===== config.mk =====
export PLATFORM = asap7
export DESIGN_NAME = multi_phase_timer
export DESIGN_NICKNAME = d
export VERILOG_FILES = /design/src/rtl/multi_phase_timer.sv
export SDC_FILE = /design/constraint.sdc
export NUM_CORES = 1
export LEC_CHECK = 0
export BUFFER_PORTS_ARGS = -buffer_cell BUFx4_ASAP7_75t_R
export CORE_UTILIZATION = 45
export CORNER = TC
export CTS_CLUSTER_SIZE = 10
export DETAILED_ROUTE_END_ITERATION = 6
export PLACE_DENSITY = 0.71
export SYNTH_ARGS = -nofsm -noshare
export SYNTH_HDL_FRONTEND = slang
export SYNTH_SLANG_ARGS = --single-unit

===== constraint.sdc =====
# times in ps, capacitances in fF
create_clock -name clk -period 275 [get_ports clk]
set_input_delay 27.5 -clock clk [delete_from_list [all_inputs] [get_ports clk]]
set_output_delay 27.5 -clock clk [all_outputs]
set_load 5 [all_outputs]

===== src/rtl/multi_phase_timer.sv =====
// Multi-phase down-counting timer: a prescaler produces ticks, and each phase
// counts down its programmed duration before the block advances cyclically to the next phase.
module multi_phase_timer #(
  parameter int CLK_PER_TICK = 50,
  parameter int NUM_PHASES   = 3,
  parameter int CNT_W        = 7,
  parameter int PH_W         = $clog2(NUM_PHASES)
) (
  input  logic                        clk,
  input  logic                        rst_n,
  input  logic                        en,
  input  logic                        hold,
  input  logic                        restart,
  input  logic [NUM_PHASES*CNT_W-1:0] dur_i,
  output logic                        tick_o,
  output logic [PH_W-1:0]             phase_o,
  output logic [CNT_W-1:0]            count_o,
  output logic                        last_o,
  output logic                        pre_last_o,
  output logic                        phase_done_o,
  output logic                        cycle_done_o,
  output logic                        busy_o
);

  localparam int PS_W = (CLK_PER_TICK > 1) ? $clog2(CLK_PER_TICK) : 1;

  localparam logic [1:0] S_IDLE  = 2'd0;
  localparam logic [1:0] S_RUN   = 2'd1;
  localparam logic [1:0] S_PAUSE = 2'd2;

  localparam logic [PS_W-1:0] PS_MAX  = PS_W'(CLK_PER_TICK - 1);
  localparam logic [PH_W-1:0] PH_LAST = PH_W'(NUM_PHASES - 1);

  logic [1:0]       state_q, state_d;
  logic [PS_W-1:0]  presc_q, presc_d;
  logic [PH_W-1:0]  phase_q, phase_d;
  logic [CNT_W-1:0] count_q, count_d;
  logic             tick_q, tick_d;
  logic             phase_done_q, phase_done_d;
  logic             cycle_done_q, cycle_done_d;
  logic [PH_W-1:0]  next_ph_s;
  logic             run_step_s;
  logic             active_s;

  // A zero duration is treated as one tick, so the load value never underflows.
  function automatic logic [CNT_W-1:0] load_val(input logic [NUM_PHASES*CNT_W-1:0] dur,
                                                input logic [PH_W-1:0] p);
    logic [CNT_W-1:0] d;
    d = dur[int'(p)*CNT_W +: CNT_W];
    if (d == '0) begin
      return '0;
    end else begin
      return d - CNT_W'(1);
    end
  endfunction

  // Compute the next state, the prescaler/phase/count updates and the boundary pulses.
  always_comb begin
    state_d      = state_q;
    presc_d      = presc_q;
    phase_d      = phase_q;
    count_d      = count_q;
    tick_d       = 1'b0;
    phase_done_d = 1'b0;
    cycle_done_d = 1'b0;
    run_step_s   = 1'b0;
    next_ph_s    = (phase_q == PH_LAST) ? '0 : phase_q + PH_W'(1);

    if (!en) begin
      state_d = S_IDLE;
      presc_d = '0;
      phase_d = '0;
      count_d = '0;
    end else begin
      case (state_q)
        S_IDLE: begin
          state_d = S_RUN;
          presc_d = '0;
          phase_d = '0;
          count_d = load_val(dur_i, '0);
        end
        S_RUN: begin
          if (restart) begin
            presc_d = '0;
            phase_d = '0;
            count_d = load_val(dur_i, '0);
          end else if (hold) begin
            state_d = S_PAUSE;
          end else begin
            run_step_s = 1'b1;
          end
        end
        S_PAUSE: begin
          if (restart) begin
            state_d = hold ? S_PAUSE : S_RUN;
            presc_d = '0;
            phase_d = '0;
            count_d = load_val(dur_i, '0);
          end else if (hold) begin
            state_d = S_PAUSE;
          end else begin
            // The release cycle already counts as a running cycle.
            state_d    = S_RUN;
            run_step_s = 1'b1;
          end
        end
        default: begin
          state_d = S_IDLE;
          presc_d = '0;
          phase_d = '0;
          count_d = '0;
        end
      endcase
    end

    if (run_step_s) begin
      if (presc_q == PS_MAX) begin
        presc_d = '0;
        tick_d  = 1'b1;
        if (count_q == '0) begin
          phase_done_d = 1'b1;
          cycle_done_d = (phase_q == PH_LAST);
          phase_d      = next_ph_s;
          count_d      = load_val(dur_i, next_ph_s);
        end else begin
          count_d = count_q - CNT_W'(1);
        end
      end else begin
        presc_d = presc_q + PS_W'(1);
      end
    end else begin
      presc_d = presc_d;
    end
  end

  // State and datapath registers with asynchronous active-low reset.
  always_ff @(posedge clk or negedge rst_n) begin
    if (!rst_n) begin
      state_q      <= S_IDLE;
      presc_q      <= '0;
      phase_q      <= '0;
      count_q      <= '0;
      tick_q       <= 1'b0;
      phase_done_q <= 1'b0;
      cycle_done_q <= 1'b0;
    end else begin
      state_q      <= state_d;
      presc_q      <= presc_d;
      phase_q      <= phase_d;
      count_q      <= count_d;
      tick_q       <= tick_d;
      phase_done_q <= phase_done_d;
      cycle_done_q <= cycle_done_d;
    end
  end

  assign active_s     = (state_q == S_RUN) || (state_q == S_PAUSE);
  assign busy_o       = active_s;
  assign tick_o       = tick_q;
  assign phase_o      = phase_q;
  assign count_o      = count_q;
  assign phase_done_o = phase_done_q;
  assign cycle_done_o = cycle_done_q;
  assign last_o       = active_s && (count_q == '0);
  assign pre_last_o   = active_s && (count_q == CNT_W'(1));

endmodule


==> impl_metrics.py, run 1 <==
metrics = {
    "floorplan": {
        "dieHeight_microns": 9.50,
        "fp-row-count": 27,
        "core_sq_um": 54.3,
        "io_pins": 41,
        "die_w_microns": 9.50,
        "dieArea_sq_um": 90.3,
        "initial_core_util_pct": 46.6,
    },
    "setup_path": {
        "path_class": "flip-flop to flip-flop",
        "slowest_stage": "DFFASRHQNx1",
        "required_ps": 326,
        "slowest_delay_ps": 77,
        "cp-startpoint": "phase_o[0]",
        "cp-end-kind": "flip-flop",
        "worstPathMaxFanout": 6,
        "reg2regPathDepth": 7,
        "critPathArrivalTime_ps": 342,
        "timing.rr.start": "phase_o[0]",
        "endpoint": "count_o[4]",
        "crit_chain": "BUFx6f > AND2x4 > AO211x2 > AO22x2 > OR4x1 > OA211x2 > OR2x2",
        "ff2ff_setup_slack_ps": -17,
        "worstReg2RegEnd": "count_o[4]",
        "cp-start-kind": "flip-flop",
    },
    "cells_and_area": {
        "syn_to_final_growth_pct": 41.7,
        "diodes": 0,
        "layout_common_cells": "38 x BUFx4, 34 x BUFx3, 21 x INVx1, 20 x DFFASRHQNx1, 20 x TIEHIx1",
        "drive_gt1_share_pct": 51.5,
        "nNetsFinal": 320,
        "layout_commonest_cell": "BUFx4",
        "final_cell_area_sq_um": 35.9,
        "fin_util_pct": 66.0,
    },
    "drt": {
        "route.antenna.remaining_nets": 0,
        "drt_iter0_drc": 35,
        "wl_per_cell_microns": 1.51,
        "drc_errors": 0,
        "viasPerCell": 6.11,
        "route.vias.total": 2121,
        "drt-pass1-iter-count": 2,
        "drt_wl_total_microns": 523,
    },
    "global_routing": {
        "track_usage_pct": 7.35,
        "gr-total-overflow": 0,
        "grt_max_degree": 21,
        "grt_pass1_vias": 1959,
        "grt_pass1_wl_microns": 845,
    },
    "clock_network": {
        "cts.clk_slew.worst_paths_ps": 39,
        "clkLatencyLatePin_ps": 48,
        "clockBufferDepth": 2,
        "tritoncts": "done",
        "clkSinkCount": 20,
        "h-tree-depth": 1,
        "numCtsBuffers": 3,
        "cts-root-buf": "BUFx2",
    },
    "worst_hold_path": {
        "hp-class": "primary input to flip-flop",
    },
    "job": {
        "cap_viol_max_count": 0,
    },
    "place": {
        "port-buffer-count": 40,
        "gp_congestion": 0.521,
        "dpl.hpwl_microns": 426,
        "dpl_cell_area_sq_um": 34.0,
    },
    "logic_synthesis": {
        "synth_area_per_cell_sq_um": 0.129,
        "yosysWarnings": 1,
        "ys_ff_latch": 20,
        "netlist_area_sq_um": 25.3,
        "synth_flop_cell": "DFFASRHQNx1",
        "synthAdderAreaFrac_pct": 0.518,
        "syn_inst": 197,
        "synth_area_leaders": "DFFASRHQNx1 30%, NOR2x1 5.2%, AND2x2 4.8%",
        "synth_area_leader_cell": "DFFASRHQNx1",
        "synthArstFlopShare_pct": 100,
        "netlist.area_leader.share_pct": 29.9,
        "seq_area_frac_synth_pct": 29.9,
        "synth-simple-area-share_pct": 30.5,
        "synth_comb_area_leader": "simple AND/OR/NAND/NOR gates",
        "synthDistinctLibCells": 37,
        "synthXorXnorAreaFrac_pct": 5.07,
        "synth_compound_area_share_pct": 25.5,
    },
    "sta": {
        "fin_crit_sh_pct": 106,
        "rsz0062_at_grt": "yes",
        "worst_clock_skew_ps": 4.39,
        "hold_viol": 0,
        "period_minus_slack_ps": 292,
        "worst_slack_ps": -16.9,
        "setup_viol": 7,
        "fmax_mhz": 3430,
        "worstMarginPinSlew_ps": 92.8,
        "slew_viol_final": 0,
        "slew_headroom_pct": 71.0,
    },
    "power_and_ir_drop": {
        "peakVddDrop_v": 0.00198,
        "powerDensity_nw_per_um2": 5430,
        "power_uw": 195,
        "power.leakage_uw": 0.0313,
    },
    "outcome": {
        "status": "finished with violations",
        "violations": "setup timing",
    },
}
==> flip-flops by register name (all words and copies together) (netlist names) <==
signal and flops:
count_o 7, cycle_done_o 1, phase_done_o 1, phase_o 2
presc_q 6, state_q 2, tick_o 1
==> cell usage after synthesis (5+ instances only) <==
master	count
OR2x2	11
OR3x1	5
OAI21x1	5
OA211x2	8
INVx1	21
AND3x1	11
DFFASRHQNx1	20
NAND2x1	11
AND2x2	14
OAI22x1	6
AND4x1	5
OA21x2	6
AO21x1	12
NOR2x1	15
==> report_power, final <==
group	total, uW	switching (uW)	leakage, uW	internal [uW]
sequential	57.0	2.08	0.00297	55.0
clock	41.8	29.0	0.000281	12.9
combinational	95.8	45.1	0.0281	50.7
==> critical path: cells and delay by family (launching register included) <==
| kind | cells | cell delay, ps |
|---|---|---|
| AO/OA/AOI/OAI | 3 | 95 |
| AND/OR/NAND/NOR | 3 | 91 |
| flip-flops | 1 | 77 |
| buffers and inverters | 1 | 30 |
==> metrics by stage <==
| step | instances | setup WS [ps] | hold slack, ps | TNS [ps] |
|---|---|---|---|---|
| 6_report | 347 | -16.9 | 3.00 | -75.5 |
| 3_3_place_gp | 334 | -10.5 | 37.8 | -33.5 |
| 5_1_grt | 347 | -24.3 | 0.778 | -124 |
| 3_5_place_dp | 334 | -13.2 | 37.9 | -48.7 |
| 4_1_cts | 345 | -17.9 | 1.79 | -71.6 |
| 2_1_floorplan | 216 | -35.0 | 6.34 | -194 |
==> how the worst min path moves through the flow <==
stage	from	cells after the start	to
2_1_floorplan	rst_n	0	count_o[0]
3_3_place_gp	rst_n	1	presc_q[5]
3_5_place_dp	rst_n	1	state_q[1]
4_1_cts	hold	2	state_q[0]
5_1_grt	hold	2	state_q[0]
6_report	hold	2	state_q[0]
==> routing by layer <==
layer	vias up	global-route usage (%)	wire [microns]
M6	0	0	0
M3	112	14.4	249
M4	22	3.12	61
M7	-	0	0
M2	1125	16.3	196
M5	0	1.92	16
M1	862	-	-
==> cell families (layout without fill, tap and decap cells) <==
group / Yosys count / count (layout)
simple gates: 82 / 82
compound gates: 52 / 52
buf+inv: 33 / 110
flops: 20 / 20
xor+xnor: 8 / 8
fa+ha+maj: 1 / 1
other cells: 1 / 20
==> area by class of cell <==
class                           count  area (sq um)
Tap cell                           54          1.57
Multi-Input combinational cell    143          16.3
Inverter                           26          1.40
Fill cell                         323          18.4
Sequential cell                    20          7.58
Clock inverter                      1        0.0729
Timing Repair Buffer               80          7.87
Tie cell                           20         0.875
Clock buffer                        3         0.219
==> repair_timing <==
action,in CTS,in global routing
setup buffers,4,2
hold buffers,2,0
pin swaps,10,6
endpoints found under the setup margin,9,10
resized for setup,14,3
cloned,1,0
hold endpoints to repair,20,0
(Power assumes the default switching activity.)
==> run 2, diff against run 1 <==
clock period = 260 ps   (was 275 ps; I/O delays follow)
==> run 2 against run 1 <==
  * The flow still finishes with violations (setup timing)
  * First-iteration DRC count fell by 11%
  * Wire length did not move
  * Combinational power rose by 6%
  * Power rose by 5.9%
  * Final cell count rose by 0.29%
  * Clock power rose by 5.0%
  * Via count fell by 0.52%
  * Global-route usage rose by 0.12 points
  * Worst hold slack got worse by 0.64 ps
  * Design area rose by 1.2%
  * Critical endpoint unchanged
  * Largest cell class unchanged
==> impl_metrics.py, run 2 (synthesis results as in run 1) <==
metrics = {
    "global_routing": {
        "gr-total-overflow": 0,
        "grt_max_degree": 21,
        "track_usage_pct": 7.47,
        "grt_pass1_vias": 1988,
        "grt_pass1_wl_microns": 868,
    },
    "cells_and_area": {
        "diodes": 0,
        "drive_gt1_share_pct": 51.7,
        "layout_commonest_cell": "BUFx4",
        "fin_cells": 348,
        "syn_to_final_growth_pct": 43.4,
        "final_cell_area_sq_um": 36.3,
        "nNetsFinal": 321,
        "largest_register_ffs": 7,
        "layout_common_cells": "38 x BUFx4, 31 x BUFx3, 21 x INVx1, 20 x DFFASRHQNx1, 20 x TIEHIx1",
        "fill_cells": 332,
    },
    "setup_path": {
        "worstPathMaxFanout": 6,
        "slowest_stage": "DFFASRHQNx1",
        "cp-start-kind": "flip-flop",
        "ff2ff_setup_slack_ps": -39,
        "path_class": "flip-flop to flip-flop",
        "timing.rr.start": "phase_o[0]",
        "reg2regPathDepth": 7,
        "cpMostUsedCell": "OA211x2",
        "critPathArrivalTime_ps": 349,
        "slowest_delay_ps": 87,
        "cp-end-kind": "flip-flop",
        "required_ps": 310,
        "worstReg2RegEnd": "count_o[4]",
        "crit_chain": "BUFx3 > BUFx6f > OA211x2 > OAI22x1 > OR4x1 > OA211x2 > OR2x2",
    },
    "floorplan": {
        "initial_core_util_pct": 46.6,
        "io_pins": 41,
        "fp-row-count": 27,
        "die_w_microns": 9.50,
        "core_sq_um": 54.3,
        "dieArea_sq_um": 90.3,
        "dieHeight_microns": 9.50,
    },
    "sta": {
        "fmax_mhz": 3350,
        "rsz0062_at_grt": "yes",
        "worst_clock_skew_ps": 4.41,
        "slew_viol_final": 0,
        "fin_crit_sh_pct": 115,
        "period_minus_slack_ps": 299,
        "worst_slack_ps": -38.6,
        "worstMarginPinSlew_ps": 91.1,
        "slew_headroom_pct": 71.5,
        "hold_viol": 0,
        "setup_viol": 12,
    },
    "power_and_ir_drop": {
        "p_sw_share_pct": 38.9,
        "power.leakage_uw": 0.0324,
        "peakVddDrop_v": 0.00198,
        "pwr-share-clk_pct": 21.3,
        "internal-power_uw": 126,
        "power_uw": 206,
        "p_comb_share_pct": 49.4,
        "powerDensity_nw_per_um2": 5680,
        "power.share.sequential_pct": 29.3,
        "power.switching_uw": 80.2,
    },
    "drt": {
        "wl_m4_microns": 58,
        "viasPerCell": 6.06,
        "drt-pass1-iter-count": 3,
        "drt_wl_total_microns": 523,
        "wl_per_cell_microns": 1.50,
        "dr_wl_m3_microns": 240,
        "drt_iter0_drc": 31,
        "route.vias.total": 2110,
        "routedLengthm2_microns": 209,
        "route.antenna.remaining_nets": 0,
        "drc_errors": 0,
    },
    "worst_hold_path": {
        "hold_end": "state_q[0]",
        "hp-class": "primary input to flip-flop",
        "min_from": "hold",
        "holdPathStages": 2,
    },
    "outcome": {
        "status": "finished with violations",
        "violations": "setup timing",
    },
    "job": {
        "cap_viol_max_count": 0,
    },
    "place": {
        "place_inst": 337,
        "gp_congestion": 0.535,
        "port-buffer-count": 40,
        "dpl_cell_area_sq_um": 34.3,
        "dpl.hpwl_microns": 438,
        "pre_cts_slack_ps": -42.9,
    },
    "clock_network": {
        "cts-root-buf": "BUFx2",
        "clkLatencyLatePin_ps": 48,
        "tritoncts": "done",
        "clockBufferDepth": 2,
        "clkSinkCount": 20,
        "cts.clk_slew.worst_paths_ps": 38,
        "h-tree-depth": 1,
        "numCtsBuffers": 3,
    },
}
## run 2: cell count changes in the layout (fill, tap and decap cells not counted)
cell | previous run | this run
AND3x1 | 10 | 9
BUFx3 | 34 | 31
BUFx6f | 6 | 10
AND4x2 | 1 | 0
AND3x4 | 1 | 2
AND4x1 | 4 | 5
## run 2: worst max-delay path, delay by kind of cell (launching register included)
family                 cells  cell delay (ps)
and+or+nand+nor            2               73
AOI/OAI and AO/OA          3               85
buffers and inverters      2               55
DFF                        1               87
## run 2: through the flow
stage	TNS [ps]	hold slack, ps	utilization [%]
floorplan	-364	4.84	-
global placement	-237	36.2	63.2
detailed placement	-263	36.4	63.2
CTS	-304	0.785	66.4
global route	-355	0.720	66.8
finish	-261	2.37	66.8
## run 2: power by group through the flow
stage	Sequential [uW]	Clock [uW]	Combinational (uW)
after floorplan	64.5	0	57.7
after global placement	61.9	0	93.4
after detailed placement	62.0	0	93.8
after CTS	60.3	44.4	100
after global routing	60.5	46.7	106
final	60.4	43.9	102
## run 2: per-layer routing
metal | GRT usage (%) | share of wire [%]
M7 | 0 | 0
M6 | 0 | 0
M5 | 2.11 | 2.9
M4 | 2.76 | 11
M3 | 14.0 | 46
M2 | 17.5 | 40
## run 2: how the worst max path moves through the flow
stage          startpoint    endpoint  slack (ps)  cells past startpoint
2_1_floorplan  state_q[1]  count_o[3]         -50                      8
3_3_place_gp   phase_o[0]  count_o[4]         -40                      6
3_5_place_dp   phase_o[0]  count_o[4]         -43                      6
4_1_cts        phase_o[0]  count_o[4]         -38                      7
5_1_grt        phase_o[0]  count_o[4]         -47                      7
6_report       phase_o[0]  count_o[4]         -39                      7
## run 2: area by class of cell
cell class | instances | area (sq um) | share of cell area (%)
tie | 20 | 0.875 | 2.41
sequential | 20 | 7.58 | 20.9
clock inverter | 1 | 0.0729 | 0.201
timing repair buffer | 81 | 8.19 | 22.6
clock buffer | 3 | 0.219 | 0.602
inverter | 26 | 1.40 | 3.86
multi-input combinational | 143 | 16.4 | 45.1
tap | 54 | 1.57 | 4.34
## run 2: repair_timing
| action | in CTS | in global routing |
|---|---|---|
| pin swaps | 18 | 8 |
| hold buffers | 2 | 0 |
| setup buffers | 5 | 1 |
| resized for setup | 15 | 5 |
| setup endpoints to repair | 12 | 13 |
| endpoints found under the hold margin | 20 | 0 |
==> run 3, diff against run 2 <==
ABC_AREA = 1   (was unset)
CELL_PAD_IN_SITES_DETAIL_PLACEMENT = 2   (was unset)
CELL_PAD_IN_SITES_GLOBAL_PLACEMENT = 2   (was unset)
CORE_UTILIZATION = 32   (was 45)
PLACE_DENSITY = unset   (was 0.71)
PLACE_DENSITY_LB_ADDON = 0.1   (was unset)
==> run 3 against run 2 <==
  * The run still ends with setup timing unresolved
  * Power is 48% higher
  * Sequential power is 13% higher
  * Area after synthesis is 14% higher
  * Non-clock buffer count is 17 higher
  * Die area is 46% higher
  * Design area is 16% higher
  * Clock power is 3% higher
  * Via count is 14% higher
  * Largest power group unchanged
==> impl_metrics.py, run 3 <==
metrics = {
    "outcome": {
        "status": "finished with violations",
        "violations": "setup timing",
    },
    "drt": {
        "drt-pass1-iter-count": 3,
        "wl_per_cell_microns": 1.83,
        "viasPerCell": 5.73,
        "drt_wl_total_microns": 769,
        "route.antenna.remaining_nets": 0,
        "drt_iter0_drc": 45,
        "route.vias.total": 2413,
        "drc_errors": 0,
    },
    "sta": {
        "period_minus_slack_ps": 279,
        "setup_viol": 9,
        "worst_clock_skew_ps": 6.92,
        "fmax_mhz": 3590,
        "slew_viol_final": 0,
        "worst_slack_ps": -18.8,
        "hold_viol": 0,
        "worstMarginPinSlew_ps": 96.1,
        "rsz0062_at_grt": "yes",
        "fin_crit_sh_pct": 107,
        "slew_headroom_pct": 70.0,
    },
    "clock_network": {
        "numCtsBuffers": 3,
        "tritoncts": "done",
        "cts-root-buf": "BUFx2",
        "h-tree-depth": 1,
        "clkSinkCount": 20,
        "clkLatencyLatePin_ps": 50,
        "cts.clk_slew.worst_paths_ps": 36,
        "clockBufferDepth": 2,
    },
    "power_and_ir_drop": {
        "peakVddDrop_v": 0.00236,
        "powerDensity_nw_per_um2": 7210,
        "internal-power_uw": 167,
        "power.share.sequential_pct": 22.5,
        "power.switching_uw": 137,
        "p_sw_share_pct": 45.0,
        "pwr-share-clk_pct": 14.9,
        "power.leakage_uw": 0.0394,
        "p_comb_share_pct": 62.6,
    },
    "place": {
        "gp_congestion": 0.539,
        "dpl_cell_area_sq_um": 39.8,
        "dpl.hpwl_microns": 644,
        "pre_cts_slack_ps": -24.4,
        "port-buffer-count": 40,
        "place_inst": 404,
    },
    "global_routing": {
        "grt_max_degree": 21,
        "grt_pass1_wl_mm": 1.25,
        "grt_pass1_vias": 2572,
        "gr-total-overflow": 0,
        "track_usage_pct": 7.31,
    },
    "setup_path": {
        "path_class": "flip-flop to flip-flop",
        "required_ps": 294,
        "cp-start-kind": "flip-flop",
        "critPathArrivalTime_ps": 313,
        "cp-end-kind": "flip-flop",
        "worstPathMaxFanout": 5,
        "reg2regPathDepth": 10,
    },
    "cells_and_area": {
        "layout_common_cells": "48 x BUFx3, 44 x INVx1, 37 x BUFx4, 26 x OAI21x1",
        "largest_register_ffs": 7,
        "nNetsFinal": 380,
        "drive_gt1_share_pct": 41.6,
        "final_cell_area_sq_um": 42.2,
        "fin_util_pct": 48.7,
        "syn_to_final_growth_pct": 46.4,
        "layout_commonest_cell": "BUFx3",
        "fin_cells": 421,
        "diodes": 0,
    },
    "logic_synthesis": {
        "ys_ff_latch": 20,
        "netlist_area_sq_um": 28.8,
        "synth_area_per_cell_sq_um": 0.122,
        "netlist.area_leader.share_pct": 26.3,
        "synth_area_leaders": "DFFASRHQNx1 26%, NAND3x1 11%, OAI21x1 11%",
        "synth_area_leader_cell": "DFFASRHQNx1",
        "synthArstFlopShare_pct": 100,
        "yosysWarnings": 1,
        "seq_area_frac_synth_pct": 26.3,
        "netlist_top_cells_count": "46 x INVx1, 26 x OAI21x1, 21 x NOR2x1",
        "syn_inst": 236,
        "synthDistinctLibCells": 32,
        "synth_flop_cell": "DFFASRHQNx1",
        "synthMostInstantiatedCell": "INVx1",
    },
    "floorplan": {
        "initial_core_util_pct": 33.2,
        "io_pins": 41,
        "fp-row-count": 34,
        "die_w_microns": 11.5,
        "core_sq_um": 86.8,
        "dieArea_sq_um": 132,
        "dieHeight_microns": 11.5,
    },
    "worst_hold_path": {
        "holdPathStages": 3,
        "hp-class": "primary input to flip-flop",
    },
    "job": {
        "cap_viol_max_count": 0,
    },
}
[run 3: changes by cell type after synthesis, sizes merged, moves of 9 or more]
cell | before | now
OR2 | 11 | 0
AOI21 | 0 | 9
NAND3 | 0 | 20
OAI21 | 5 | 26
INV | 26 | 49
[run 3: worst paths after layout]
check / slack (ps) / to / from
max: -19 / count_o[4] / phase_o[0]
min: 6 / state_q[0] / en
max reg2reg: -19 / count_o[4] / phase_o[0]
min reg2reg: 88 / presc_q[5] / presc_q[5]
max in group asynchronous: 210 / cycle_done_o / rst_n
min in group asynchronous: 17 / count_o[2] / rst_n
[run 3: metal layers]
layer  wire length (microns)  up-vias  GRT usage, %  part of all wire, %
M2                       301     1332          15.7                   39
M3                       414       67          16.1                   54
M6                         0        0             0                    0
M4                        26       31          1.38                  3.4
M5                        26        0          2.08                  3.4
M7                         0        -             0                    0
M1                         -      983             -                    -
[run 3: area by class of cell]
class,count,area (sq um)
clock buffers,3,0.219
clock inverters,1,0.0729
fillers,615,44.5
inverters,49,2.39
multi-input cells,162,19.3
flip-flops and latches,20,7.58
well taps,68,1.98
tie cells,20,0.875
repair buffers,98,9.81
[run 3: worst max-delay path: stages, from the launching register on]
cell and delay, ps:
DFFASRHQNx1 81, BUFx6f 32, BUFx12f 20, NAND3x1 18, NAND3x1 20, BUFx3 27, INVx1 11, NAND2x1 11
AOI21x1 16, AOI21x1 14, OAI21x1 13
[run 3: per-stage QoR]
step	TNS (ps)	power (uW)	hold WS (ps)
after detailed placement	-136	246	37.2
after global placement	-107	243	37.3
after floorplan	-177	187	4.84
after global routing	-249	318	3.74
final	-132	304	5.58
after CTS	-143	307	4.05
[run 3: kinds of logic (layout without fill, tap and decap cells)]
logic type,Yosys count,in the layout,share of synthesized area (%)
buffers and inverters,53,151,10.0
flip-flops,20,20,26.3
XOR/XNOR,9,9,5.01
AO/OA/AOI/OAI,54,54,20.6
other,1,20,0.152
AND/OR/NAND/NOR,98,98,37.5
adder cells (fa/ha/maj),1,1,0.455
[run 3: what timing repair did]
action                                  4_1_cts  5_1_grt
gates resized for setup                      14        5
gates cloned                                  0        0
pin swaps                                     8       11
endpoints found under the hold margin        20        0
endpoints found under the setup margin        9       15
setup buffers                                 6        6
hold buffers                                  2        0
[run 3: power by group through the flow]
stage	Clock (uW)	Combinational [uW]	Sequential, uW
final	45.2	191	68.5
after global routing	49.2	200	68.9
after CTS	46.7	192	68.7
after detailed placement	0	175	70.6
after global placement	0	173	70.6
after floorplan	0	114	73.0
